`src/rtl/word_seq_adder_if.sv`:
```
// word_seq_adder operand/result handshake bundle.
// master = producer/consumer side, slave = controller.
interface word_seq_adder_if #(
  parameter int NBYTES = 4
);
  localparam int W = 8 * NBYTES;

  logic         in_valid;
  logic         in_ready;
  logic [W-1:0] a;
  logic [W-1:0] b;
  logic         sub;
  logic         cin;
  logic         out_valid;
  logic         out_ready;
  logic [W-1:0] sum;
  logic         cout;
  logic         ovf;
  logic         zero;

  modport master (
    output in_valid, a, b, sub, cin, out_ready,
    input  in_ready, out_valid, sum, cout, ovf, zero
  );

  modport slave (
    input  in_valid, a, b, sub, cin, out_ready,
    output in_ready, out_valid, sum, cout, ovf, zero
  );
endinterface

```
`src/rtl/word_seq_adder.sv`:
```
// Byte-serial word adder/subtractor: one 8-bit slice,
// LSB byte first, carry chained through a register.
module word_seq_adder #(
  parameter int NBYTES = 4
) (
  input  logic                  clk,
  input  logic                  rst,
  word_seq_adder_if.slave       bus
);
  localparam int IW = (NBYTES > 1) ? $clog2(NBYTES) : 1;

  typedef enum logic [1:0] {
    IDLE,
    RUN,
    DONE
  } state_t;

  state_t state;

  logic [NBYTES-1:0][7:0] a_q;
  logic [NBYTES-1:0][7:0] b_q;
  logic [NBYTES-1:0][7:0] sum_q;
  logic [NBYTES-1:0][7:0] sum_nx;
  logic                   sub_q;
  logic                   carry;
  logic [IW-1:0]          idx;
  logic                   cout_q;
  logic                   ovf_q;
  logic                   zero_q;
  logic                   oval_q;

  logic [7:0] a_byte;
  logic [7:0] b_byte;
  logic [7:0] s;
  logic       c;
  logic       last;

  // Slice inputs for the current byte and the word with it merged in.
  always_comb begin
    a_byte      = a_q[idx];
    b_byte      = b_q[idx] ^ {8{sub_q}};
    {c, s}      = {1'b0, a_byte} + {1'b0, b_byte} + {8'd0, carry};
    sum_nx      = sum_q;
    sum_nx[idx] = s;
    last        = (idx == IW'(NBYTES - 1));
  end

  // Control FSM, byte sequencing and registered result/flags.
  always_ff @(posedge clk or posedge rst) begin
    if (rst) begin
      state  <= IDLE;
      a_q    <= '0;
      b_q    <= '0;
      sum_q  <= '0;
      sub_q  <= 1'b0;
      carry  <= 1'b0;
      idx    <= '0;
      cout_q <= 1'b0;
      ovf_q  <= 1'b0;
      zero_q <= 1'b0;
      oval_q <= 1'b0;
    end else begin
      unique case (state)
        IDLE: begin
          if (bus.in_valid) begin
            a_q   <= bus.a;
            b_q   <= bus.b;
            sub_q <= bus.sub;
            carry <= bus.cin ^ bus.sub;
            idx   <= '0;
            sum_q <= '0;
            state <= RUN;
          end
        end
        RUN: begin
          sum_q <= sum_nx;
          carry <= c;
          if (last) begin
            cout_q <= c;
            ovf_q  <= (a_byte[7] == b_byte[7]) &&
                      (s[7] != a_byte[7]);
            zero_q <= (sum_nx == '0);
            oval_q <= 1'b1;
            state  <= DONE;
          end else begin
            idx <= idx + 1'b1;
          end
        end
        DONE: begin
          if (bus.out_ready) begin
            oval_q <= 1'b0;
            state  <= IDLE;
          end
        end
        default: state <= IDLE;
      endcase
    end
  end

  assign bus.in_ready  = (state == IDLE) && !rst;
  assign bus.out_valid = oval_q;
  assign bus.sum       = sum_q;
  assign bus.cout      = cout_q;
  assign bus.ovf       = ovf_q;
  assign bus.zero      = zero_q;
endmodule

```
`src/flat_wrapper.sv`:
```
// flat-port wrapper written by rule: the top's interface ports become plain ports
module word_seq_adder_flat 
#(
  parameter int NBYTES = 4
)
  (clk, rst, bus_in_valid, bus_a, bus_b, bus_sub, bus_cin, bus_out_ready, bus_in_ready, bus_out_valid, bus_sum, bus_cout, bus_ovf, bus_zero);
  word_seq_adder_if #(.NBYTES(NBYTES)) bus_i ();
  input  logic clk;
  input  logic rst;
  input wire logic [$bits(bus_i.in_valid)-1:0] bus_in_valid;
  input wire logic [$bits(bus_i.a)-1:0] bus_a;
  input wire logic [$bits(bus_i.b)-1:0] bus_b;
  input wire logic [$bits(bus_i.sub)-1:0] bus_sub;
  input wire logic [$bits(bus_i.cin)-1:0] bus_cin;
  input wire logic [$bits(bus_i.out_ready)-1:0] bus_out_ready;
  output wire logic [$bits(bus_i.in_ready)-1:0] bus_in_ready;
  output wire logic [$bits(bus_i.out_valid)-1:0] bus_out_valid;
  output wire logic [$bits(bus_i.sum)-1:0] bus_sum;
  output wire logic [$bits(bus_i.cout)-1:0] bus_cout;
  output wire logic [$bits(bus_i.ovf)-1:0] bus_ovf;
  output wire logic [$bits(bus_i.zero)-1:0] bus_zero;
  assign bus_i.in_valid = bus_in_valid;
  assign bus_i.a = bus_a;
  assign bus_i.b = bus_b;
  assign bus_i.sub = bus_sub;
  assign bus_i.cin = bus_cin;
  assign bus_i.out_ready = bus_out_ready;
  assign bus_in_ready = bus_i.in_ready;
  assign bus_out_valid = bus_i.out_valid;
  assign bus_sum = bus_i.sum;
  assign bus_cout = bus_i.cout;
  assign bus_ovf = bus_i.ovf;
  assign bus_zero = bus_i.zero;
  word_seq_adder #(.NBYTES(NBYTES)) u_core (.clk(clk), .rst(rst), .bus(bus_i));
endmodule
```
`config.mk`:
```
export PLATFORM = asap7
export DESIGN_NAME = word_seq_adder_flat
export DESIGN_NICKNAME = d
export VERILOG_FILES = /design/src/rtl/word_seq_adder_if.sv /design/src/rtl/word_seq_adder.sv /design/src/flat_wrapper.sv
export SDC_FILE = /design/constraint.sdc
export NUM_CORES = 1
export LEC_CHECK = 0
export ABC_CLOCK_PERIOD_IN_PS = 740
export BUFFER_PORTS_ARGS = -buffer_cell BUFx2_ASAP7_75t_R
export CAP_MARGIN = 15
export CORE_UTILIZATION = 45
export CORNER = TC
export DETAILED_ROUTE_END_ITERATION = 16
export GPL_ROUTABILITY_DRIVEN = 0
export PLACE_DENSITY = 0.69
export SYNTH_ARGS = -nofsm -noshare
export SYNTH_HDL_FRONTEND = slang
export SYNTH_SLANG_ARGS = --single-unit
export TNS_END_PERCENT = 1
```
`constraint.sdc`:
```
# times in ps, capacitances in fF
create_clock -name clk -period 740 [get_ports clk]
set_input_delay 148 -clock clk [delete_from_list [all_inputs] [get_ports clk]]
set_output_delay 148 -clock clk [all_outputs]
set_load 10 [all_outputs]
```
==> results.sh, run 1 <==
export IMPL_ctsHtreeMaxLevel=3
export IMPL_worst_pin_slew_ps=163.4
export IMPL_postCtsSetupBuffers=0
export IMPL_synth_top_area_share_pct=44.12
export IMPL_cts_buffer_depth=2
export IMPL_finalSetupViolCount=0
export IMPL_postLayoutSetupSlackWorst_ps=50.16
export IMPL_timing_worst_setup_path_type="flip-flop to flip-flop"
export IMPL_max_slew_margin_rel_pct=48.95
export IMPL_drt_wirelength_per_cell_um=2.067
export IMPL_max_cap_violations=0
export IMPL_yosys_area_top_type="DFFASRHQNx1"
export IMPL_start_util_pct=45.85
export IMPL_yosysMostFrequentCell="DFFASRHQNx1"
export IMPL_postSynth_topFlopCell="DFFASRHQNx1"
export IMPL_synth_cells_most_frequent="106 x DFFASRHQNx1, 97 x NAND2x1, 79 x OA21x2"
export IMPL_yosys_top_cells_area="DFFASRHQNx1 44%, NAND2x1 9.3%, OA21x2 8.9%"
export IMPL_hold_buffer_count_at_cts=0
export IMPL_yosys_warnings=1
export IMPL_clk_transition_reported_paths_ps=33
export IMPL_io_buffers=106
export IMPL_synth_cell_type_count=48
export IMPL_unrepaired_setup_endpoints_after_global_routing="false"
export IMPL_syn_inst=616
export IMPL_cts_buffers_inserted=9
export IMPL_detail_route_wirelength_um=1902
export IMPL_track_usage_pct=8.763
export IMPL_cts_num_sinks=106
export IMPL_timing_fmax_ghz=1.450
export IMPL_endpoint_kind="flip-flop"
export IMPL_path_max_fanout=14
export IMPL_post_synth_instance_area_um2=91.07
export IMPL_grt_overflow_total=0
export IMPL_die_height_um=16.23
export IMPL_fin_crit_ps=689.8
export IMPL_rows=52
export IMPL_synthArstFlopShare_pct=100.0
export IMPL_tritoncts="built"
export IMPL_initialDrtViolationCount=119
export IMPL_fin_crit_sh_pct=93.22
export IMPL_outcome="finished, final reports clean"
export IMPL_ant_nets=0
export IMPL_detail_route_vias_per_cell=6.986
export IMPL_grt_first_pass_wirelength_um=2997
export IMPL_num_antenna_cells=0
export IMPL_max_slew_vio_count=0
export IMPL_crit_required_ps=793
export IMPL_vias=6427
export IMPL_clock_tree_root_cell="BUFx4"
export IMPL_grt_start_max_net_pins=134
export IMPL_post_cts_resize_count=0
export IMPL_drc_errors=0
export IMPL_fp_dieArea_um2=263.3
export IMPL_placement_setup_slack_ps=56.93
export IMPL_detailedRoute_firstPassIterationCount=4
export IMPL_tns_ps=0
export IMPL_dp_final_hpwl_um=1404
export IMPL_worst_skew_pair_late_latency_ps=69
export IMPL_core_area_um2=198.6
export IMPL_timing_clock_skew_ps=6.104
export IMPL_count_of_state_elements_after_synthesis=106
export IMPL_crit_path_start_kind="flip-flop"
export IMPL_synth_area_per_cell_um2=0.1478
export IMPL_worst_endpoint_arrival_ps=743
export IMPL_ioPinCount=107
export IMPL_layout_drive_gt1_share_pct=37.01
export IMPL_synthToLayoutAreaGrowth_pct=16.67
export IMPL_worstHoldPathType="flip-flop to flip-flop"
export IMPL_first_global_vias=6127
export IMPL_dieWidth_um=16.23
export IMPL_nets=884
export IMPL_hold_violations=0
export IMPL_synth_yosys_seq_area_share_pct=44.12
[layout make-up]
| type | instances | area, um2 |
|---|---|---|
| Timing Repair Buffer | 115 | 8.981 |
| Fill cell | 1059 | 92.39 |
| Inverter | 66 | 2.989 |
| Clock buffer | 10 | 1.123 |
| Clock inverter | 6 | 0.5978 |
| Tap cell | 104 | 3.033 |
| Sequential cell | 106 | 40.18 |
| Tie cell | 106 | 4.636 |
| Multi-Input combinational cell | 407 | 44.70 |
[logic make-up (layout without fill, tap and decap cells)]
group | Yosys count | in the layout | share of synthesized area [%]
compound gates | 214 | 214 | 28.42
xor+xnor | 13 | 13 | 2.305
fa+ha+maj | 5 | 5 | 0.9606
buf+inv | 102 | 197 | 6.740
flops | 106 | 106 | 44.12
other cells | 1 | 106 | 0.04803
simple gates | 175 | 175 | 17.40
[worst paths after layout]
path	end	from	slack [ps]	depth (start not counted)
worst max-delay path	u_core.bus.zero	u_core.idx[1]	50	18
worst min-delay path	u_core.bus.sum[27]	u_core.bus.sum[27]	58	1
worst max register to register	u_core.bus.zero	u_core.idx[1]	50	18
worst min register to register	u_core.bus.sum[27]	u_core.bus.sum[27]	58	1
max in group asynchronous	u_core.bus.sum[7]	rst	515	3
min in group asynchronous	u_core.a_q[24]	rst	98	2
[metrics by stage]
step / instances / instance area, um2 / utilization, % / hold slack, ps
3_5_place_dp: 903 / 104.1 / 52.40 / 58.88
2_1_floorplan: 721 / 95.70 / - / 55.20
4_1_cts: 919 / 105.8 / 53.27 / 57.52
5_1_grt: 920 / 106.2 / 53.49 / 58.79
3_3_place_gp: 903 / 104.1 / 52.40 / 57.97
6_report: 920 / 106.2 / 53.49 / 57.78
[layout by cell type (no fill, tap or decap), types with 5 or more instances in the layout]
master	netlist	final
AND2x2	24	24
AND3x1	13	13
AND4x1	5	5
AO211x2	8	8
AO21x1	25	25
AO32x1	6	6
BUFx2	28	106
BUFx3	4	6
BUFx4	0	9
DFFASRHQNx1	106	106
INVx1	63	62
NAND2x1	97	97
NOR2x1	10	10
OA211x2	24	24
OA21x2	79	79
OAI21x1	13	13
OAI22x1	34	34
OR2x2	7	7
OR3x1	8	8
TIEHIx1	1	106
XNOR2x2	11	11
[critical path, stage by stage, from the launching register on]
cell         delay, ps
DFFASRHQNx1         89
INVx2               42
BUFx3               44
AO21x1              27
OA21x2              26
FAx1                21
INVx1               25
AO31x2              26
AO221x1             30
OA211x2             43
OAI21x1             26
FAx1                63
BUFx3               36
AND3x1              26
AND5x1              41
AND4x1              32
OA21x2              22
OA211x2             26
OA211x2             25
[metal layers]
metal	global-route usage (%)	wire (um)
M6	0	0
M3	18.44	976
M4	2.286	139
M7	0	0
M2	18.89	702
M5	3.103	84
[flip-flops by register name, summed over array words and instances (netlist names)]
register and flops:
u_core.state 2, u_core.bus.ovf 1, u_core.sub_q 1, u_core.idx 2, u_core.a_q 32, u_core.b_q 32, u_core.carry 1, u_core.bus.sum 32
u_core.bus.out_valid 1, u_core.bus.cout 1, u_core.bus.zero 1
Power of run 1 is left out: the tool's default activity adds up to more than one toggle a clock period on the data nets, which glitch-free logic cannot reach.
==> run 2: changes to the inputs <==
--- a/config.mk
+++ b/config.mk
@@ -12,6 +12,8 @@
 export CORNER = TC
 export DETAILED_ROUTE_END_ITERATION = 16
 export GPL_ROUTABILITY_DRIVEN = 0
+export GPL_TIMING_DRIVEN = 0
+export MAX_ROUTING_LAYER = M5
 export PLACE_DENSITY = 0.69
 export SYNTH_ARGS = -nofsm -noshare
 export SYNTH_HDL_FRONTEND = slang
==> run 2 against run 1 <==
Effect of this change:
- sequential share of layout area fell by 1.2 points
- worst hold slack worse by 0.51 ps
- via count rose by 2.5%
- maximum frequency is 5.0% lower
- die area did not move
- non-clock buffer count up 34
- largest cell class unchanged
==> results.sh, run 2 (synthesized netlist as in run 1, its figures left out) <==
export IMPL_fp_dieArea_um2=263.3
export IMPL_crit_path_start_kind="flip-flop"
export IMPL_grt_start_max_net_pins=39
export IMPL_detailedRoute_firstPassIterationCount=5
export IMPL_cpLargestDelayFamily="compound AO/OA/AOI/OAI gates"
export IMPL_rows=52
export IMPL_hold_violations=0
export IMPL_finalSetupViolCount=0
export IMPL_grt_first_pass_wirelength_um=3198
export IMPL_drc_errors=0
export IMPL_tns_ps=0
export IMPL_first_global_vias=6240
export IMPL_dieWidth_um=16.23
export IMPL_drt_wirelength_per_cell_um=2.145
export IMPL_core_area_um2=198.6
export IMPL_worst_skew_pair_late_latency_ps=69
export IMPL_dp_cells=933
export IMPL_fillers=1063
export IMPL_layout_drive_gt1_share_pct=39.53
export IMPL_cts_buffer_depth=2
export IMPL_timing_clock_skew_ps=5.746
export IMPL_mostFrequentLayoutCell="BUFx2"
export IMPL_dp_final_hpwl_um=1602
export IMPL_timing_critical_path_mode_cell="OA211x2"
export IMPL_detail_route_vias_per_cell=6.906
export IMPL_detail_route_wirelength_um=2046
export IMPL_crit_slowest_cell="DFFASRHQNx1"
export IMPL_grt_overflow_total=0
export IMPL_timing_fmax_ghz=1.378
export IMPL_worst_endpoint_arrival_ps=782
export IMPL_most_frequent_cells_in_the_layout="129 x BUFx2, 106 x DFFASRHQNx1, 106 x TIEHIx1"
export IMPL_ctsHtreeMaxLevel=3
export IMPL_fin_crit_sh_pct=98.08
export IMPL_crit_path_cell_trace="BUFx6f, BUFx3, BUFx12f, NAND2x1, OA211x2, AO21x1, XNOR2x2, FAx1, INVx1, AO31x2, AO221x1, OA211x2, OAI21x1, FAx1, BUFx3, AND2x2, AO32x1, AND5x1, AND4x1, OA21x2, OA211x2, OA211x2"
export IMPL_endpoint_kind="flip-flop"
export IMPL_placement_setup_slack_ps=-68.00
export IMPL_start_util_pct=45.85
export IMPL_worst_pin_slew_ps=125.4
export IMPL_num_antenna_cells=0
export IMPL_vias=6588
export IMPL_track_usage_pct=12.47
export IMPL_die_height_um=16.23
export IMPL_synthToLayoutAreaGrowth_pct=20.65
export IMPL_nets=918
export IMPL_tritoncts="built"
export IMPL_worst_path_largest_cell_delay_ps=76
export IMPL_max_cap_violations=0
export IMPL_path_max_fanout=19
export IMPL_postLayoutSetupSlackWorst_ps=14.24
export IMPL_worstHoldPathType="flip-flop to flip-flop"
export IMPL_ant_nets=0
export IMPL_hold_buffer_count_at_cts=0
export IMPL_timing_worst_setup_path_type="flip-flop to flip-flop"
export IMPL_ioPinCount=107
export IMPL_clk_transition_reported_paths_ps=32
export IMPL_fin_crit_ps=725.8
export IMPL_max_slew_vio_count=0
export IMPL_cp_num_buf_inv=5
export IMPL_layout_cells_non_filler=954
export IMPL_crit_required_ps=796
export IMPL_cts_num_sinks=106
export IMPL_multi_input_comb_area_um2=44.70
export IMPL_ff_latch_area_um2=40.18
export IMPL_clock_tree_root_cell="BUFx4"
export IMPL_initialDrtViolationCount=128
export IMPL_max_slew_margin_rel_pct=60.82
export IMPL_io_buffers=106
export IMPL_outcome="finished, final reports clean"
export IMPL_cts_buffers_inserted=9
run 2: cell types whose count changed in the layout (fill, tap and decap cells not counted), moves of 2 or more:
cell          delta
CKINVDCx5p33     +2
BUFx12f          +3
BUFx3            +7
BUFx2           +23
BUFx16f          +2
INVx5            -3
run 2: layer usage:
layer | GRT usage [%] | part of all wire (%) | wire [um] | vias to the layer above
M1 | - | - | - | 2466
M2 | 21.57 | 37 | 762 | 3667
M3 | 19.82 | 51 | 1037 | 379
M4 | 1.763 | 7.4 | 151 | 76
M5 | 3.568 | 4.6 | 94 | 0
M6 | - | 0 | 0 | 0
M7 | - | 0 | 0 | -
run 2: layout make-up:
cell class / instances / share of cell area (%)
tap: 104 / 2.760
sequential: 106 / 36.57
timing repair buffer: 116 / 8.254
tie: 106 / 4.220
inverter: 66 / 2.747
buffer: 33 / 2.946
clock inverter: 6 / 0.9156
multi-input combinational: 407 / 40.68
clock buffer: 10 / 0.9023
run 2: stage by stage:
stage                     utilization [%]  hold slack, ps  instance area [um2]
after global placement              53.60           57.79                106.5
after global routing                55.31           58.78                109.9
final                               55.31           57.27                109.9
after floorplan                         -           55.20                95.70
after CTS                           55.07           57.23                109.4
after detailed placement            53.93           58.63                107.1
run 2: worst paths after layout:
check | depth (start not counted) | slack, ps | to | startpoint
setup / recovery | 22 | 14 | u_core.bus.zero | u_core.idx[1]
hold / removal | 1 | 57 | u_core.bus.ovf | u_core.bus.ovf
setup reg to reg | 22 | 14 | u_core.bus.zero | u_core.idx[1]
hold reg to reg | 1 | 57 | u_core.bus.ovf | u_core.bus.ovf
max in group asynchronous | 4 | 522 | u_core.b_q[25] | rst
min in group asynchronous | 2 | 95 | u_core.bus.sum[5] | rst
run 2: what timing repair did:
item,CTS,global route
pin swaps,2,2
gates resized for setup,4,5
setup buffers,4,4
gates cloned,0,0
setup endpoints to repair,1,1
Power of run 2 is left out for the same reason.
==> run 3: changes to the inputs <==
--- a/config.mk
+++ b/config.mk
@@ -14,7 +14,7 @@
 export GPL_ROUTABILITY_DRIVEN = 0
 export GPL_TIMING_DRIVEN = 0
 export MAX_ROUTING_LAYER = M5
-export PLACE_DENSITY = 0.69
+export PLACE_DENSITY_LB_ADDON = 0.2
 export SYNTH_ARGS = -nofsm -noshare
 export SYNTH_HDL_FRONTEND = slang
 export SYNTH_SLANG_ARGS = --single-unit
==> run 3 against run 2 <==
Effect of this change:
- highest routed layer unchanged
- utilization about the same
- non-clock buffer count unchanged
- critical path depth unchanged
- routed wire length barely moved
- critical endpoint unchanged
==> results.sh, run 3 (synthesized netlist as in run 1, its figures left out) <==
export IMPL_outcome="finished, final reports clean"
export IMPL_clock_tree_root_cell="BUFx4"
export IMPL_die_height_um=16.23
export IMPL_hold_violations=0
export IMPL_unrepaired_setup_endpoints_after_global_routing="false"
export IMPL_grt_first_pass_wirelength_um=3224
export IMPL_synthToLayoutAreaGrowth_pct=20.73
export IMPL_cp_num_buf_inv=5
export IMPL_drt_wirelength_per_cell_um=2.144
export IMPL_path_max_fanout=19
export IMPL_detailedRoute_firstPassIterationCount=4
export IMPL_fillers=1112
export IMPL_r2r_end="u_core.bus.zero"
export IMPL_crit_slowest_cell="DFFASRHQNx1"
export IMPL_drc_errors=0
export IMPL_fp_dieArea_um2=263.3
export IMPL_tritoncts="built"
export IMPL_final_core_area_utilization_pct=55.35
export IMPL_nets=918
export IMPL_initialDrtViolationCount=162
export IMPL_wl_m4_um=156
export IMPL_max_slew_margin_rel_pct=61.70
export IMPL_crit_required_ps=795
export IMPL_timing_clock_skew_ps=5.953
export IMPL_track_usage_pct=12.49
export IMPL_setup_worst_path_start="u_core.idx[1]"
export IMPL_core_area_um2=198.6
export IMPL_dp_final_hpwl_um=1615
export IMPL_crit_path_start_kind="flip-flop"
export IMPL_cpLargestDelayFamily="compound AO/OA/AOI/OAI gates"
export IMPL_timing_fmax_ghz=1.378
export IMPL_mostFrequentLayoutCell="BUFx2"
export IMPL_layout_drive_gt1_share_pct=39.53
export IMPL_multi_input_comb_area_um2=44.70
export IMPL_num_antenna_cells=0
export IMPL_cts_num_sinks=106
export IMPL_grt_overflow_total=0
export IMPL_ctsHtreeMaxLevel=3
export IMPL_ant_nets=0
export IMPL_fin_crit_sh_pct=98.06
export IMPL_timing_critical_path_mode_cell="OA211x2"
export IMPL_dieWidth_um=16.23
export IMPL_m2Wirelength_um=738
export IMPL_start_util_pct=45.85
export IMPL_endpoint="u_core.bus.zero"
export IMPL_cts_buffers_inserted=9
export IMPL_worst_pin_slew_ps=122.6
export IMPL_ioPinCount=107
export IMPL_crit_path_cell_trace="BUFx6f, BUFx3, BUFx6f, NAND2x1, OA211x2, AO21x1, XNOR2x2, FAx1, INVx1, AO31x2, AO221x1, OA211x2, OAI21x1, FAx1, BUFx3, AND2x2, AO32x1, AND5x1, AND4x1, OA21x2, OA211x2, OA211x2"
export IMPL_detail_route_wirelength_um=2045
export IMPL_ff_latch_area_um2=40.18
export IMPL_rows=52
export IMPL_worst_hold_path_num_cells=1
export IMPL_grt_start_max_net_pins=47
export IMPL_clk_transition_reported_paths_ps=31
export IMPL_worst_endpoint_arrival_ps=780
export IMPL_first_global_vias=6401
export IMPL_max_cap_violations=0
export IMPL_m3_wirelength_um=1062
export IMPL_cts_buffer_depth=2
export IMPL_worst_path_largest_cell_delay_ps=75
export IMPL_max_slew_vio_count=0
export IMPL_detail_route_vias_per_cell=6.831
export IMPL_worstHoldPathType="flip-flop to flip-flop"
export IMPL_worst_r2r_setup_slack_ps=14
export IMPL_vias=6517
export IMPL_most_frequent_cells_in_the_layout="128 x BUFx2, 106 x DFFASRHQNx1, 106 x TIEHIx1"
export IMPL_finalSetupViolCount=0
export IMPL_timing_worst_setup_path_type="flip-flop to flip-flop"
export IMPL_worst_skew_pair_late_latency_ps=70
export IMPL_ff2ff_path_depth=22
export IMPL_startpoint_of_the_most_critical_register_to_register_path="u_core.idx[1]"
export IMPL_cp_num_cells=22
export IMPL_io_buffers=106
export IMPL_fin_crit_ps=725.6
export IMPL_endpoint_kind="flip-flop"
## run 3: metal layers
| layer | track usage, % | part of all wire (%) | up-vias |
|---|---|---|---|
| M1 | - | - | 2466 |
| M2 | 21.21 | 36 | 3603 |
| M6 | - | 0 | 0 |
| M5 | 3.227 | 4.3 | 0 |
| M3 | 20.43 | 52 | 370 |
| M7 | - | 0 | - |
| M4 | 1.793 | 7.6 | 78 |
## run 3: area by class of cell
type | count | share of cell area (%)
multi-input combinational | 407 | 40.66
sequential | 106 | 36.55
timing repair buffer | 116 | 8.354
tie | 106 | 4.217
buffer | 33 | 2.838
tap | 104 | 2.758
inverter | 66 | 2.732
clock buffer | 10 | 0.9946
clock inverter | 6 | 0.9017
## run 3: worst register-to-register path, delay by kind of cell (launching register included)
family / cells / stage delay, ps
AOI/OAI and AO/OA: 10 / 264
xor gates and xnor gates: 1 / 40
adders and majority gates: 2 / 82
buffers and inverters: 5 / 136
DFF: 1 / 75
and+or+nand+nor: 4 / 116
## run 3: how the worst min path moves through the flow
stage | from | endpoint
detailed placement | u_core.bus.sum[27] | u_core.bus.sum[27]
global route | u_core.bus.sum[27] | u_core.bus.sum[27]
CTS | u_core.bus.sum[27] | u_core.bus.sum[27]
global placement | u_core.bus.ovf | u_core.bus.ovf
finish | u_core.bus.sum[27] | u_core.bus.sum[27]
floorplan | u_core.bus.ovf | u_core.bus.ovf
## run 3: timing repair
item / 4_1_cts / 5_1_grt
setup endpoints to repair: 1 / 1
pin swaps: 2 / 2
hold buffers: 0 / 0
resized for setup: 6 / 1
setup buffers: 4 / 4
## run 3: through the flow
step / cells / setup TNS [ps] / area (um2) / worst slack [ps] / hold WS (ps)
2_1_floorplan: 721 / 0 / 95.70 / 4.814 / 55.20
3_3_place_gp: 931 / -145.7 / 106.5 / -80.43 / 57.72
3_5_place_dp: 933 / -67.62 / 107.3 / -67.62 / 58.72
4_1_cts: 950 / 0 / 109.6 / 9.482 / 57.41
5_1_grt: 954 / 0 / 109.9 / 0.1250 / 59.32
6_report: 954 / 0 / 109.9 / 14.35 / 56.80
Power of run 3 is left out for the same reason.
